<file path="config.mk">
export PLATFORM = asap7
export DESIGN_NAME = fb_spram_arb_flat
export DESIGN_NICKNAME = d
export VERILOG_FILES = /design/src/rtl/fb_pkg.sv /design/src/rtl/fb_spram_arb_if.sv /design/src/rtl/fb_arb_stats.sv /design/src/rtl/fb_spram_arb.sv /design/src/flat_wrapper.sv
export SDC_FILE = /design/constraint.sdc
export NUM_CORES = 1
export LEC_CHECK = 0
export BUFFER_PORTS_ARGS = -buffer_cell BUFx2_ASAP7_75t_R
export CAP_MARGIN = 10
export CORE_MARGIN = 1
export CORE_UTILIZATION = 40
export CORNER = BC
export CTS_BUF_LIST = BUFx2_ASAP7_75t_R
export CTS_CLUSTER_DIAMETER = 8
export DETAILED_ROUTE_END_ITERATION = 8
export GPL_ROUTABILITY_DRIVEN = 0
export PLACE_DENSITY = 0.76
export RECOVER_POWER = 50
export SLEW_MARGIN = 20
export SYNTH_ARGS = -nofsm -noshare
export SYNTH_HDL_FRONTEND = slang
export SYNTH_HIERARCHICAL = 1
export SYNTH_MINIMUM_KEEP_SIZE = 0
export SYNTH_SLANG_ARGS = --single-unit
</file>
<file path="constraint.sdc">
# times in ps, capacitances in fF
create_clock -name vga_ck -period 200 [get_ports vga_ck]
set_input_delay 20 -clock vga_ck [delete_from_list [all_inputs] [get_ports vga_ck]]
set_output_delay 20 -clock vga_ck [all_outputs]
set_load 2 [all_outputs]
</file>
<file path="src/rtl/fb_pkg.sv">
// Shared framebuffer SPRAM widths, last address and arbiter state encoding.
// Latency: none (declarations only).
// Backpressure: none (declarations only).
package fb_pkg;
  localparam int ADDR_W = 14;
  localparam int DATA_W = 16;
  localparam int MASK_W = 4;
  localparam logic [ADDR_W-1:0] LAST_ADDR = 14'd16383;

  typedef enum logic [1:0] {
    ST_ARB      = 2'd0,
    ST_FORCE_WR = 2'd1,
    ST_CLEAR    = 2'd2
  } arb_state_t;
endpackage

</file>
<file path="src/rtl/fb_spram_arb_if.sv">
// Bundle of read/write/clear requester and SPRAM signals around the arbiter.
// Latency: none (wires only).
// Backpressure: req is held until gnt; the slave side owns every gnt.
interface fb_spram_arb_if;
  import fb_pkg::*;

  logic              rd_req;
  logic [ADDR_W-1:0] rd_addr;
  logic              rd_gnt;
  logic [DATA_W-1:0] rd_data;
  logic              rd_valid;

  logic              wr_req;
  logic [ADDR_W-1:0] wr_addr;
  logic [DATA_W-1:0] wr_data;
  logic [MASK_W-1:0] wr_mask;
  logic              wr_gnt;

  logic              clr_start;
  logic              clr_busy;

  logic [ADDR_W-1:0] ram_addr;
  logic [DATA_W-1:0] ram_din;
  logic [MASK_W-1:0] ram_mask;
  logic              ram_wren;
  logic              ram_cs;
  logic [DATA_W-1:0] ram_dout;

  // Arbiter side.
  modport slave (
    input  rd_req, rd_addr, wr_req, wr_addr, wr_data, wr_mask, clr_start, ram_dout,
    output rd_gnt, rd_data, rd_valid, wr_gnt, clr_busy,
           ram_addr, ram_din, ram_mask, ram_wren, ram_cs
  );

  // Requester and RAM side.
  modport master (
    output rd_req, rd_addr, wr_req, wr_addr, wr_data, wr_mask, clr_start, ram_dout,
    input  rd_gnt, rd_data, rd_valid, wr_gnt, clr_busy,
           ram_addr, ram_din, ram_mask, ram_wren, ram_cs
  );
endinterface

</file>
<file path="src/rtl/fb_arb_stats.sv">
// Saturating counters of write-stall cycles and forced write grants.
// Latency: counts update on the clock edge after the event.
// Backpressure: none; observes only.
module fb_arb_stats (
  input  logic        clk,
  input  logic        rst,
  input  logic        stall_inc,
  input  logic        force_inc,
  output logic [15:0] stall_cnt,
  output logic [15:0] force_cnt
);
  // Each counter sticks at all-ones until reset.
  always_ff @(posedge clk) begin
    if (rst) begin
      stall_cnt <= '0;
      force_cnt <= '0;
    end else begin
      if (stall_inc && stall_cnt != 16'hFFFF) stall_cnt <= stall_cnt + 16'd1;
      if (force_inc && force_cnt != 16'hFFFF) force_cnt <= force_cnt + 16'd1;
    end
  end
endmodule

</file>
<file path="src/rtl/fb_spram_arb.sv">
// Framebuffer SPRAM arbiter: read priority, bounded read streaks, clear sweep; FB_ARB_STATS_EN adds stall/force counters.
// Latency: grants and ram_* are combinational; rd_valid/rd_data arrive 1 cycle after rd_gnt.
// Backpressure: requesters hold req until gnt; writes wait behind reads for at most MAX_RD_BURST grants.
module fb_spram_arb
  import fb_pkg::*;
#(
  parameter int unsigned       MAX_RD_BURST = 8,
  parameter logic [DATA_W-1:0] CLR_VALUE    = 16'h0000
) (
  input logic           vga_ck,
  input logic           rst,
  fb_spram_arb_if.slave bus
`ifdef FB_ARB_STATS_EN
  ,
  output logic [15:0]   stall_cnt,
  output logic [15:0]   force_cnt
`endif
);
  localparam logic [7:0] BURST_LIM = 8'(MAX_RD_BURST);

  arb_state_t        state;
  logic [7:0]        streak;
  logic [7:0]        streak_inc;
  logic [ADDR_W-1:0] clr_ptr;
  logic              rd_valid_q;
  logic              clr_busy_q;
  logic              rd_gnt;
  logic              wr_gnt;
  logic              clr_wr;

  assign streak_inc = streak + 8'd1;

  // Grant selection: at most one of read, write or clear write per cycle, none in reset.
  always_comb begin
    rd_gnt = 1'b0;
    wr_gnt = 1'b0;
    clr_wr = 1'b0;
    if (!rst) begin
      case (state)
        ST_ARB: begin
          rd_gnt = bus.rd_req;
          wr_gnt = bus.wr_req & ~bus.rd_req;
        end
        ST_FORCE_WR: wr_gnt = bus.wr_req;
        ST_CLEAR: begin
          rd_gnt = bus.rd_req;
          clr_wr = ~bus.rd_req;
        end
        default: ;
      endcase
    end
  end

  // SPRAM port steering from whichever source holds the grant.
  always_comb begin
    bus.ram_addr = '0;
    bus.ram_din  = '0;
    bus.ram_mask = '0;
    bus.ram_wren = 1'b0;
    bus.ram_cs   = 1'b0;
    if (rd_gnt) begin
      bus.ram_addr = bus.rd_addr;
      bus.ram_cs   = 1'b1;
    end else if (wr_gnt) begin
      bus.ram_addr = bus.wr_addr;
      bus.ram_din  = bus.wr_data;
      bus.ram_mask = bus.wr_mask;
      bus.ram_wren = 1'b1;
      bus.ram_cs   = 1'b1;
    end else if (clr_wr) begin
      bus.ram_addr = clr_ptr;
      bus.ram_din  = CLR_VALUE;
      bus.ram_mask = 4'hF;
      bus.ram_wren = 1'b1;
      bus.ram_cs   = 1'b1;
    end
  end

  // Arbitration FSM with read streak, clear pointer and registered status outputs.
  always_ff @(posedge vga_ck) begin
    if (rst) begin
      state      <= ST_ARB;
      streak     <= '0;
      clr_ptr    <= '0;
      rd_valid_q <= 1'b0;
      clr_busy_q <= 1'b0;
    end else begin
      rd_valid_q <= rd_gnt;
      case (state)
        ST_ARB: begin
          if (bus.clr_start) begin
            state      <= ST_CLEAR;
            clr_ptr    <= '0;
            clr_busy_q <= 1'b1;
            streak     <= '0;
          end else if (!bus.wr_req || wr_gnt) begin
            streak <= '0;
          end else if (rd_gnt) begin
            // A write is waiting behind this read.
            streak <= streak_inc;
            if (streak_inc == BURST_LIM) state <= ST_FORCE_WR;
          end
        end
        ST_FORCE_WR: begin
          // Leaves after one cycle whether or not the writer was still asking.
          streak <= '0;
          if (bus.clr_start) begin
            state      <= ST_CLEAR;
            clr_ptr    <= '0;
            clr_busy_q <= 1'b1;
          end else begin
            state <= ST_ARB;
          end
        end
        ST_CLEAR: begin
          if (clr_wr) begin
            clr_ptr <= clr_ptr + 1'b1;
            if (clr_ptr == LAST_ADDR) begin
              state      <= ST_ARB;
              clr_busy_q <= 1'b0;
            end
          end
        end
        default: state <= ST_ARB;
      endcase
    end
  end

  assign bus.rd_gnt   = rd_gnt;
  assign bus.wr_gnt   = wr_gnt;
  assign bus.rd_valid = rd_valid_q;
  assign bus.rd_data  = bus.ram_dout;
  assign bus.clr_busy = clr_busy_q;

`ifdef FB_ARB_STATS_EN
  logic stall_inc;
  logic force_inc;
  assign stall_inc = bus.wr_req & ~wr_gnt;
  assign force_inc = wr_gnt & (state == ST_FORCE_WR);

  fb_arb_stats u_stats (
    .clk       (vga_ck),
    .rst       (rst),
    .stall_inc (stall_inc),
    .force_inc (force_inc),
    .stall_cnt (stall_cnt),
    .force_cnt (force_cnt)
  );
`endif
endmodule
</file>
<file path="src/flat_wrapper.sv">
// flat-port wrapper written by rule: the top's interface ports become plain ports
module fb_spram_arb_flat import fb_pkg::*;
#(
  parameter int unsigned       MAX_RD_BURST = 8,
  parameter logic [DATA_W-1:0] CLR_VALUE    = 16'h0000
)
  (vga_ck, rst, bus_rd_req, bus_rd_addr, bus_wr_req, bus_wr_addr, bus_wr_data, bus_wr_mask, bus_clr_start, bus_ram_dout, bus_rd_gnt, bus_rd_data, bus_rd_valid, bus_wr_gnt, bus_clr_busy, bus_ram_addr, bus_ram_din, bus_ram_mask, bus_ram_wren, bus_ram_cs);
  fb_spram_arb_if bus_i ();
  input logic vga_ck;
  input logic rst;
  input wire logic [$bits(bus_i.rd_req)-1:0] bus_rd_req;
  input wire logic [$bits(bus_i.rd_addr)-1:0] bus_rd_addr;
  input wire logic [$bits(bus_i.wr_req)-1:0] bus_wr_req;
  input wire logic [$bits(bus_i.wr_addr)-1:0] bus_wr_addr;
  input wire logic [$bits(bus_i.wr_data)-1:0] bus_wr_data;
  input wire logic [$bits(bus_i.wr_mask)-1:0] bus_wr_mask;
  input wire logic [$bits(bus_i.clr_start)-1:0] bus_clr_start;
  input wire logic [$bits(bus_i.ram_dout)-1:0] bus_ram_dout;
  output wire logic [$bits(bus_i.rd_gnt)-1:0] bus_rd_gnt;
  output wire logic [$bits(bus_i.rd_data)-1:0] bus_rd_data;
  output wire logic [$bits(bus_i.rd_valid)-1:0] bus_rd_valid;
  output wire logic [$bits(bus_i.wr_gnt)-1:0] bus_wr_gnt;
  output wire logic [$bits(bus_i.clr_busy)-1:0] bus_clr_busy;
  output wire logic [$bits(bus_i.ram_addr)-1:0] bus_ram_addr;
  output wire logic [$bits(bus_i.ram_din)-1:0] bus_ram_din;
  output wire logic [$bits(bus_i.ram_mask)-1:0] bus_ram_mask;
  output wire logic [$bits(bus_i.ram_wren)-1:0] bus_ram_wren;
  output wire logic [$bits(bus_i.ram_cs)-1:0] bus_ram_cs;
  assign bus_i.rd_req = bus_rd_req;
  assign bus_i.rd_addr = bus_rd_addr;
  assign bus_i.wr_req = bus_wr_req;
  assign bus_i.wr_addr = bus_wr_addr;
  assign bus_i.wr_data = bus_wr_data;
  assign bus_i.wr_mask = bus_wr_mask;
  assign bus_i.clr_start = bus_clr_start;
  assign bus_i.ram_dout = bus_ram_dout;
  assign bus_rd_gnt = bus_i.rd_gnt;
  assign bus_rd_data = bus_i.rd_data;
  assign bus_rd_valid = bus_i.rd_valid;
  assign bus_wr_gnt = bus_i.wr_gnt;
  assign bus_clr_busy = bus_i.clr_busy;
  assign bus_ram_addr = bus_i.ram_addr;
  assign bus_ram_din = bus_i.ram_din;
  assign bus_ram_mask = bus_i.ram_mask;
  assign bus_ram_wren = bus_i.ram_wren;
  assign bus_ram_cs = bus_i.ram_cs;
  fb_spram_arb #(.MAX_RD_BURST(MAX_RD_BURST), .CLR_VALUE(CLR_VALUE)) u_core (.vga_ck(vga_ck), .rst(rst), .bus(bus_i));
endmodule
</file>
==> summary.md, run 1 <==
| Metric | Value |
|---|---|
| Root Buffer | BUFx2 |
| Final slew viol count | 0 |
| Vias in the first global route | 2207 |
| Syn nets | 288 |
| LEAKAGE | 24.2 nW |
| I/O pins | 125 |
| WL final | 658 µm |
| Number of remaining DRC errors | 0 |
| Die Y | 10.0 µm |
| DRT iter0 DRCs | 110 |
| Delay-heaviest family, CP | simple AND/OR/NAND/NOR gates |
| Register-to-Register Path Depth | 7 |
| M3 WL | 285 µm |
| Via count | 2402 |
| CP Launch Type | register |
| Worst hold path class | input pin to register |
| Initial Util | 0.413 |
| Unrepaired setup endpoints after global routing | yes |
| Crit. path cell count | 5 |
| M4 wire length | 91 µm |
| Yosys warning total | 33 |
| Fillers | 355 |
| Req. time, crit path | 180 ps |
| Input/output buffers | 92 |
| # diodes | 0 |
| R2R Path End | u_core/clr_ptr[8] |
| PwrDens | 11200 mW/mm² |
| DRT Pass-1 Iters | 4 |
| Largest net degree at the start of global routing | 22 |
| F_max | 4690 MHz |
| Wirelength per Cell | 1.80 µm |
| Run status | finished with violations |
| Period utilization | 1.07 |
| First-pass GRT wire length | 1030 µm |
| H-tree depth | 1 |
| Fin crit period | 213 ps |
| Max transition margin | 0.824 |
| Core ar. | 62.2 µm² |
| Max-cap viol count | 0 |
| Clock Skews | 2.91 ps |
| CP Max Fanout | 19 |
| Seq/Total Area, Yosys | 0.295 |
| Layout cell share with drive strength beyond 1 | 0.591 |
| WP data arrival | 193 ps |
| Slew at the pin with the worst max-slew slack | 56.2 ps |
| Flops & latches, synth | 26 |
| Mean Syn Cell Area | 0.117 µm² |
| Worst-path clk slew | 31 ps |
| Critical Path Source | u_core/state[0] |
| Clock Latency Late Sink | 37 ps |
| Violated checks | setup timing |
| Total GRT Usage | 0.0784 |
| FF-to-FF Start | u_core/state[1] |
| Synthesized area | 25.7 µm² |
| Final Instance Area | 35.0 µm² |
| Peak VDD IR | 0.00350 V |
| Netlist cell types | 27 |
| Top-count cell post-synth | INVx1 |
| Post-DRT Antenna Nets | 0 |
| Die area | 100 µm² |
| Slowest CP cell | DFFHQNx1 |
| Crit path capture type | primary output |
| FFs w/ async S/R, synth | 0 |
| Most instantiated cells after synthesis | INVx1, AND2x2, BUFx2 |
| Clk buf depth | 2 |
| Post-DP HPWL | 500 µm |
| Setup Crit Path Kind | register to primary output |
| Share of the synthesized area in the top cell type | 0.295 |
| Fin. Hold Viols | 0 |
| Area Growth Syn to Fin | 36.4% |
| CTS tree | built |
| Clock sinks | 26 |
| CTS Buf Count | 3 |
| Crit path cell chain | NAND2x1, AND4x2, BUFx12f, AO222x2, BUFx3 |
| Area contributors post-synth | DFFHQNx1, AO222x2, AND2x2 |
| Hold_ws | 4.76 ps |
| Flop-to-flop setup slack | 0.1 ps |
| Final WS setup | -13.1 ps |
| Post-Synthesis Cells | 219 |
| Die W | 10.0 µm |
| # nets final | 379 |
| Post-synth top area cell | DFFHQNx1 |
| Wl on M2 | 250 µm |
| Final setup violation count | 36 |
| Setup crit end | bus_ram_addr[11] |
| Rows | 29 |
| CP bufs+invs | 2 |
| Vias per cell | 6.56 |
| Slowest Stage Delay on Critical Path | 48 ps |
| Main synth FF type | DFFHQNx1 |
| Placement Cell Area | 33.2 µm² |
| Grt ovf | 0 |
## layer usage
metal	up-vias	track usage	share of wire
M2	1214	0.183	0.38
M6	0	0.00132	0
M7	-	0	0
M1	940	-	-
M4	65	0.0278	0.14
M3	179	0.145	0.43
M5	4	0.0260	0.046
## cells in the final DEF (no fill, tap or decap), types with 2 or more instances in the layout
master	n
OAI21x1	11
OA21x2	4
AO222x2	14
BUFx4f	2
NOR2x1	3
OR4x1	9
INVx1	27
XNOR2x1	2
BUFx3	40
AND5x1	2
AND2x2	25
BUFx2	72
OR2x2	5
OR5x1	4
OR3x1	11
AND3x1	11
AO21x1	9
AO32x1	2
XNOR2x2	3
AND2x4	4
DFFHQNx1	25
OA211x2	5
NAND2x1	7
## where the power goes
| group | internal (mW) | switching, mW |
|---|---|---|
| registers | 0.198 | 0.00211 |
| clock network | 0.0207 | 0.0577 |
| logic | 0.0650 | 0.0492 |
## what timing repair did
action | in CTS | in global routing
setup buffers | 4 | 2
gates resized for setup | 34 | 3
hold buffers | 1 | 0
pin swaps | 2 | 5
cloned | 2 | 0
endpoints found under the setup margin | 37 | 37
hold endpoints to repair | 1 | 0
## how the worst min path moves through the flow
stage | start | to | depth (start not counted) | slack (ps)
2_1_floorplan | rst | u_core/streak[4] | 2 | 29
3_3_place_gp | rst | u_core/streak[4] | 2 | 34
3_5_place_dp | rst | u_core/streak[4] | 2 | 34
4_1_cts | rst | u_core/streak[4] | 3 | 4
5_1_grt | rst | u_core/streak[4] | 3 | 3
6_report | rst | u_core/streak[4] | 3 | 5
## kinds of logic after synthesis
group | synth area share
simple gates | 0.308
buf+inv | 0.128
compound gates | 0.237
flops | 0.295
xor+xnor | 0.0323
## flip-flops by register name, indices dropped and copies added (netlist names)
signal / flops
u_core/clr_ptr: 14
u_core/streak: 8
u_core/state: 2
u_core/bus.clr_busy: 1
u_core/bus.rd_valid: 1
## area by class of cell
class | count | area [µm²] | share of cell area
clock buffer | 3 | 0.219 | 0.00624
multi-input combinational | 138 | 15.1 | 0.432
timing repair buffer | 113 | 9.17 | 0.262
inverter | 28 | 1.24 | 0.0354
sequential | 26 | 7.60 | 0.217
tap | 58 | 1.69 | 0.0483
## through the flow
step | TNS, ps | total power [mW] | worst slack, ps | cells | util
detailed placement | 0 | 0.309 | 6.76 | 354 | 0.535
CTS | -301 | 0.392 | -11.1 | 364 | 0.560
finish | -344 | 0.393 | -13.1 | 366 | 0.564
global route | -525 | 0.403 | -17.4 | 366 | 0.564
floorplan | 0 | 0.276 | 4.02 | 219 | -
global placement | 0 | 0.308 | 8.79 | 354 | 0.535
## worst reg2reg max path, stage delays in order (launching register included)
cell      delay (ps)
DFFHQNx2          52
BUFx3             17
BUFx4f            13
NAND2x1            8
OA31x2            30
OR5x1             37
XNOR2x2           24
AND2x2            14
No activity file was read; power rests on OpenSTA's default activity.
==> run 2: changes to the inputs <==
- ABC_AREA: default -> 1
- CORE_MARGIN: 1 -> 2
- PLACE_DENSITY: 0.76 -> 0.73
==> summary.md, run 2 <==
| Metric | Value |
|---|---|
| Max reg flops | 14 (unchanged) |
| Period utilization | 1.06 (-0.00200) |
| Via count | 2576 (+7.2%) |
| Hold_ws | 14.0 ps (+9.22 ps) |
| Root Buffer | BUFx2 |
| Setup Crit Path Kind | register to primary output |
| Req. time, crit path | 180 ps (about the same) |
| Most instantiated cells after synthesis | INVx1, DFFHQNx1, AND2x2 |
| I/O pins | 125 (unchanged) |
| Core ar. | 72.3 µm² (+16%) |
| Synthesized area | 30.4 µm² (+18%) |
| Die area | 162 µm² (+61%) |
| Total GRT Usage | 0.0557 (-0.0226) |
| Final WS setup | -12.7 ps (+0.400 ps) |
| DRT Pass-1 Iters | 4 (unchanged) |
| Run status | finished with violations |
| F_max | 4700 MHz (+0.19%) |
| Input/output buffers | 92 (unchanged) |
| Most common cell after layout, fill and taps aside | BUFx2 |
| Number of remaining DRC errors | 0 (unchanged) |
| Area Growth Syn to Fin | 32.0% |
| Area contributors post-synth | DFFHQNx1, AND2x2, NAND2x1 |
| Clk buf depth | 2 (unchanged) |
| M4 wire length | 107 µm (+18%) |
| Post-DP HPWL | 659 µm (+32%) |
| Number of cells after detailed placement | 412 (+16%) |
| Flops & latches, synth | 26 (unchanged) |
| Post-synth top area cell | DFFHQNx1 |
| Setup TNS | -352 ps (-7.95 ps) |
| Final setup violation count | 36 (unchanged) |
| Worst-path clk slew | 31 ps (about the same) |
| CP Max Fanout | 9 (-10) |
| Largest Register | u_core/clr_ptr |
| First-pass GRT wire length | 1200 µm (+16%) |
| CTS tree | built |
| Clock sinks | 26 (unchanged) |
| Share of the synthesized area in the top cell type | 0.249 (-0.0460) |
| Unrepaired setup endpoints after global routing | yes |
| PwrDens | 10600 mW/mm² (-5.7%) |
| CP Launch Type | register |
| Seq/Total Area, Yosys | 0.249 (-0.0460) |
| Post-DRT Antenna Nets | 0 (unchanged) |
| Netlist cell types | 29 (+7.4%) |
| Max transition margin | 0.886 (+0.0617) |
| LEAKAGE | 26.6 nW (+9.7%) |
| Max-cap viol count | 0 (unchanged) |
| M3 WL | 357 µm (+25%) |
| Mean Syn Cell Area | 0.114 µm² (-3.2%) |
| Grt ovf | 0 (unchanged) |
| H-tree depth | 1 (unchanged) |
| Crit path capture type | primary output |
| FFs w/ async S/R, synth | 0 (unchanged) |
| WL final | 791 µm (+20%) |
| Slew at the pin with the worst max-slew slack | 36.4 ps (-19.7 ps) |
| # nets final | 434 (+15%) |
| Peak VDD IR | 0.00346 V (-1.2%) |
| Most frequent cells in the layout | BUFx2, BUFx3, INVx1 |
| Biggest regs | u_core/clr_ptr: 14 flops, u_core/streak: 8 flops, u_core/state: 2 flops |
| Power, Total | 0.424 mW (+8.1%) |
| Top-count cell post-synth | INVx1 |
| Largest net degree at the start of global routing | 19 (-14%) |
| Violated checks | setup timing |
| Worst hold path class | input pin to register |
| WP data arrival | 193 ps (about the same) |
| Fin. Hold Viols | 0 (unchanged) |
| Post-Synthesis Cells | 268 (+22%) |
| Die Y | 12.7 µm (+27%) |
| Main synth FF type | DFFHQNx1 |
| Yosys warning total | 33 (unchanged) |
| Die W | 12.7 µm (+27%) |
| Fin crit period | 213 ps (-0.400 ps) |
| Post-Layout Cell Count | 425 (+16%) |
| Rows | 31 (+6.9%) |
| Vias per cell | 6.06 (-7.6%) |
| Layout cell share with drive strength beyond 1 | 0.499 (-0.0923) |
| Initial Util | 0.421 (+0.00744) |
| Wl on M2 | 274 µm (+9.6%) |
| Clock Skews | 3.69 ps (+0.778 ps) |
| # diodes | 0 (unchanged) |
| DRT iter0 DRCs | 51 (-54%) |
| Syn nets | 337 (+17%) |
| Wirelength per Cell | 1.86 µm (+3.5%) |
| Clock Latency Late Sink | 37 ps (about the same) |
| CTS Buf Count | 3 (unchanged) |
| Final slew viol count | 0 (unchanged) |
| Vias in the first global route | 2465 (+12%) |
run 2: path summary, 6_finish.rpt:
check | start | end | slack, ps | depth (start not counted)
setup / recovery | u_core/state[0] | bus_ram_mask[1] | -13 | 6
hold / removal | bus_clr_start | u_core/bus.clr_busy | 14 | 3
setup reg to reg | u_core/state[0] | u_core/clr_ptr[13] | 5 | 9
hold reg to reg | u_core/bus.clr_busy | u_core/bus.clr_busy | 46 | 1
run 2: kinds of logic after synthesis:
kind of cell	count (synthesis)	share of synthesized area
compound gates	70	0.254
simple gates	99	0.328
flops	26	0.249
buf+inv	67	0.137
xor+xnor	6	0.0316
run 2: cell type report:
type	count	area, µm²
clock buffers	3	0.219
repair inverters	1	0.0729
flip-flops and latches	26	7.58
well taps	62	1.81
inverters	41	2.00
multi-input cells	175	18.8
fillers	396	32.1
repair buffers	117	9.68
run 2: repair_timing:
item                       4_1_cts  5_1_grt
cloned                           2        2
gates resized for setup         23       14
setup buffers                    4        2
pin swaps                        3        4
hold buffers                     0        0
setup endpoints to repair       36       38
run 2: power by group:
part	switching [mW]	total, mW	internal, mW
Sequential	0.00279	0.202	0.199
Combinational	0.0729	0.145	0.0718
Clock	0.0575	0.0782	0.0207
Total	0.133	0.424	0.291
run 2: metal layers:
| layer | track usage | share of wire | vias to the layer above |
|---|---|---|---|
| M5 | 0.0201 | 0.066 | 6 |
| M4 | 0.0369 | 0.14 | 87 |
| M3 | 0.112 | 0.45 | 172 |
| M6 | 0.00112 | 0 | 0 |
| M1 | - | - | 1046 |
| M7 | 0 | 0 | - |
| M2 | 0.103 | 0.35 | 1265 |
run 2: through the flow:
stage,instance area (µm²),utilization,worst slack (ps)
2_1_floorplan,30.4,-,10.7
3_3_place_gp,38.2,0.529,7.34
3_5_place_dp,38.2,0.529,2.48
4_1_cts,39.6,0.548,-9.98
5_1_grt,40.2,0.555,-18.8
6_report,40.2,0.555,-12.7
run 2: worst max-delay path, cell delays in order, from the launching register on:
cell	delay (ps)
DFFHQNx1	51
AND2x4	20
BUFx6f	13
NOR3x2	16
BUFx4f	23
AO21x1	17
BUFx2	16
==> run 3: changes to the inputs <==
- PLACE_DENSITY: 0.73 -> 0.74
==> summary.md, run 3 (synthesis results as in run 2) <==
| Metric | Value |
|---|---|
| Core ar. | 72.3 µm² (unchanged) |
| Wirelength per Cell | 1.90 µm (+2.3%) |
| Placement Cell Area | 37.9 µm² (-0.84%) |
| DRT Pass-1 Iters | 4 (unchanged) |
| CP Launch Type | register |
| Largest net degree at the start of global routing | 16 (-3) |
| Period utilization | 1.09 (+0.0220) |
| M3 WL | 367 µm (+2.8%) |
| Most common cell after layout, fill and taps aside | BUFx2 |
| Layout cell share with drive strength beyond 1 | 0.525 (+0.0268) |
| H-tree depth | 1 (unchanged) |
| F_max | 4610 MHz (-2.0%) |
| Worst-path clk slew | 38 ps (+7 ps) |
| DRT iter0 DRCs | 53 (+3.9%) |
| WL final | 828 µm (+4.7%) |
| Sequential share of power | 0.442 (-0.033) |
| Register Area | 7.58 µm² (unchanged) |
| Worst path most repeated cell | BUFx3 |
| Worst hold path class | input pin to register |
| Unrepaired setup endpoints after global routing | yes |
| Post-DP HPWL | 656 µm (-0.46%) |
| Setup TNS | -455 ps (-103 ps) |
| Crit path capture type | primary output |
| Final WS setup | -17.1 ps (-4.39 ps) |
| Initial Util | 0.421 (unchanged) |
| Rows | 31 (unchanged) |
| Die W | 12.7 µm (unchanged) |
| Net Sw Frac | 0.328 (+0.0137) |
| Biggest regs | u_core/clr_ptr: 14 flops, u_core/streak: 8 flops, u_core/state: 2 flops |
| Clk buf depth | 2 (unchanged) |
| PwrDens | 10800 mW/mm² (+2.1%) |
| Clock power frac | 0.202 (+0.018) |
| Post-DRT Antenna Nets | 0 (unchanged) |
| Area Growth Syn to Fin | 38.8% |
| Peak VDD IR | 0.00286 V (-17%) |
| Clock Skews | 4.66 ps (+0.971 ps) |
| Clock sinks | 26 (unchanged) |
| Run status | finished with violations |
| WP data arrival | 197 ps (+4 ps) |
| # nets final | 443 (+2.1%) |
| Crit path cell chain | BUFx3, INVx2, NOR2x2, BUFx6f, AO32x1, AO21x1, BUFx3 |
| Max reg flops | 14 (unchanged) |
| Final setup violation count | 39 (+8.3%) |
| Slew at the pin with the worst max-slew slack | 38.2 ps (+1.78 ps) |
| I/O pins | 125 (unchanged) |
| Violated checks | setup timing |
| Slowest Stage Delay on Critical Path | 48 ps (-2 ps) |
| Grt ovf | 0 (unchanged) |
| Die Y | 12.7 µm (unchanged) |
| DP Worst Slack | 0.184 ps (-2.30 ps) |
| Largest Register | u_core/clr_ptr |
| Die area | 162 µm² (unchanged) |
| Internal | 0.306 mW (+5.2%) |
| Combinational share of power | 0.356 (+0.015) |
| Max transition margin | 0.881 (-0.00557) |
| CP Max Fanout | 7 (-2) |
| M4 wire length | 101 µm (-5.6%) |
| Setup Crit Path Kind | register to primary output |
| Wl on M2 | 285 µm (+4.0%) |
| Number of cells after detailed placement | 409 (-0.73%) |
| Final Instance Area | 42.2 µm² (+5.1%) |
| LEAKAGE | 29.2 nW (+9.8%) |
| Slowest CP cell | DFFHQNx1 |
| First-pass GRT wire length | 1220 µm (+1.7%) |
| Vias per cell | 6.21 (+2.5%) |
| CP bufs+invs | 4 (+1) |
| Root Buffer | BUFx2 |
| Input/output buffers | 92 (unchanged) |
| CTS tree | built |
| Vias in the first global route | 2518 (+2.2%) |
| # diodes | 0 (unchanged) |
| Final slew viol count | 0 (unchanged) |
| Fillers | 397 (+0.25%) |
| Post-Layout Cell Count | 435 (+2.4%) |
| Final Util | 0.584 (+0.0284) |
| Via count | 2702 (+4.9%) |
| Multi-input gate area | 19.5 µm² (+3.7%) |
| Req. time, crit path | 180 ps (about the same) |
| Net load switching power | 0.149 mW (+12%) |
| Delay-heaviest family, CP | buffers and inverters |
| Number of remaining DRC errors | 0 (unchanged) |
| Clock Latency Late Sink | 40 ps (+3 ps) |
| Most frequent cells in the layout | BUFx2, BUFx3, INVx1 |
| Fin. Hold Viols | 0 (unchanged) |
| Fin crit period | 217 ps (+4.39 ps) |
| Total GRT Usage | 0.0577 (+0.00195) |
| Max-cap viol count | 0 (unchanged) |
| CTS Buf Count | 3 (unchanged) |
==> run 3: cell types whose count changed in the layout (fill, tap and decap cells not counted), sizes merged <==
cell  delta
BUF     +10
==> run 3: metal layers <==
metal  vias to the layer above  GRT usage
M1                        1065          -
M2                        1370      0.106
M3                         165      0.110
M4                          96     0.0374
M5                           6     0.0301
M6                           0   0.000749
M7                           -          0
==> run 3: worst min-delay path: stages <==
cell and delay [ps]:
BUFx2 12, NAND2x2 11, AOI221x1 13
==> run 3: cell type report <==
type	instances	share of cell area
flip-flops and latches	26	0.180
multi-input cells	175	0.462
well taps	62	0.0428
clock inverters	1	0.00173
inverters	41	0.0483
repair buffers	127	0.260
clock buffers	3	0.00518
==> run 3: path summary, 6_finish.rpt <==
kind              slack [ps]  cells after the start             endpoint                start
hold reg to reg           46                      1  u_core/bus.clr_busy  u_core/bus.clr_busy
setup / recovery         -17                      7      bus_ram_addr[9]      u_core/state[0]
setup reg to reg          -7                     10    u_core/clr_ptr[4]      u_core/state[0]
hold / removal             4                      3  u_core/bus.clr_busy        bus_clr_start
==> run 3: per-stage QoR <==
stage	power [mW]	hold slack, ps
after floorplan	0.303	28.8
after global placement	0.338	40.0
after detailed placement	0.339	40.0
after CTS	0.436	6.79
after global routing	0.468	4.74
final	0.456	3.77
==> run 3: power by group through the flow <==
| stage | Clock (mW) | Sequential, mW | Combinational, mW |
|---|---|---|---|
| 6_report | 0.0920 | 0.202 | 0.162 |
| 5_1_grt | 0.0971 | 0.202 | 0.169 |
| 4_1_cts | 0.0906 | 0.202 | 0.144 |
| 3_5_place_dp | 0 | 0.209 | 0.130 |
| 3_3_place_gp | 0 | 0.209 | 0.129 |
| 2_1_floorplan | 0 | 0.209 | 0.0946 |
==> run 3: repair_timing <==
action	4_1_cts	5_1_grt
hold buffers	0	0
resized for setup	35	37
setup buffers	7	12
setup endpoints to repair	38	41
pin swaps	7	10
gates cloned	3	0
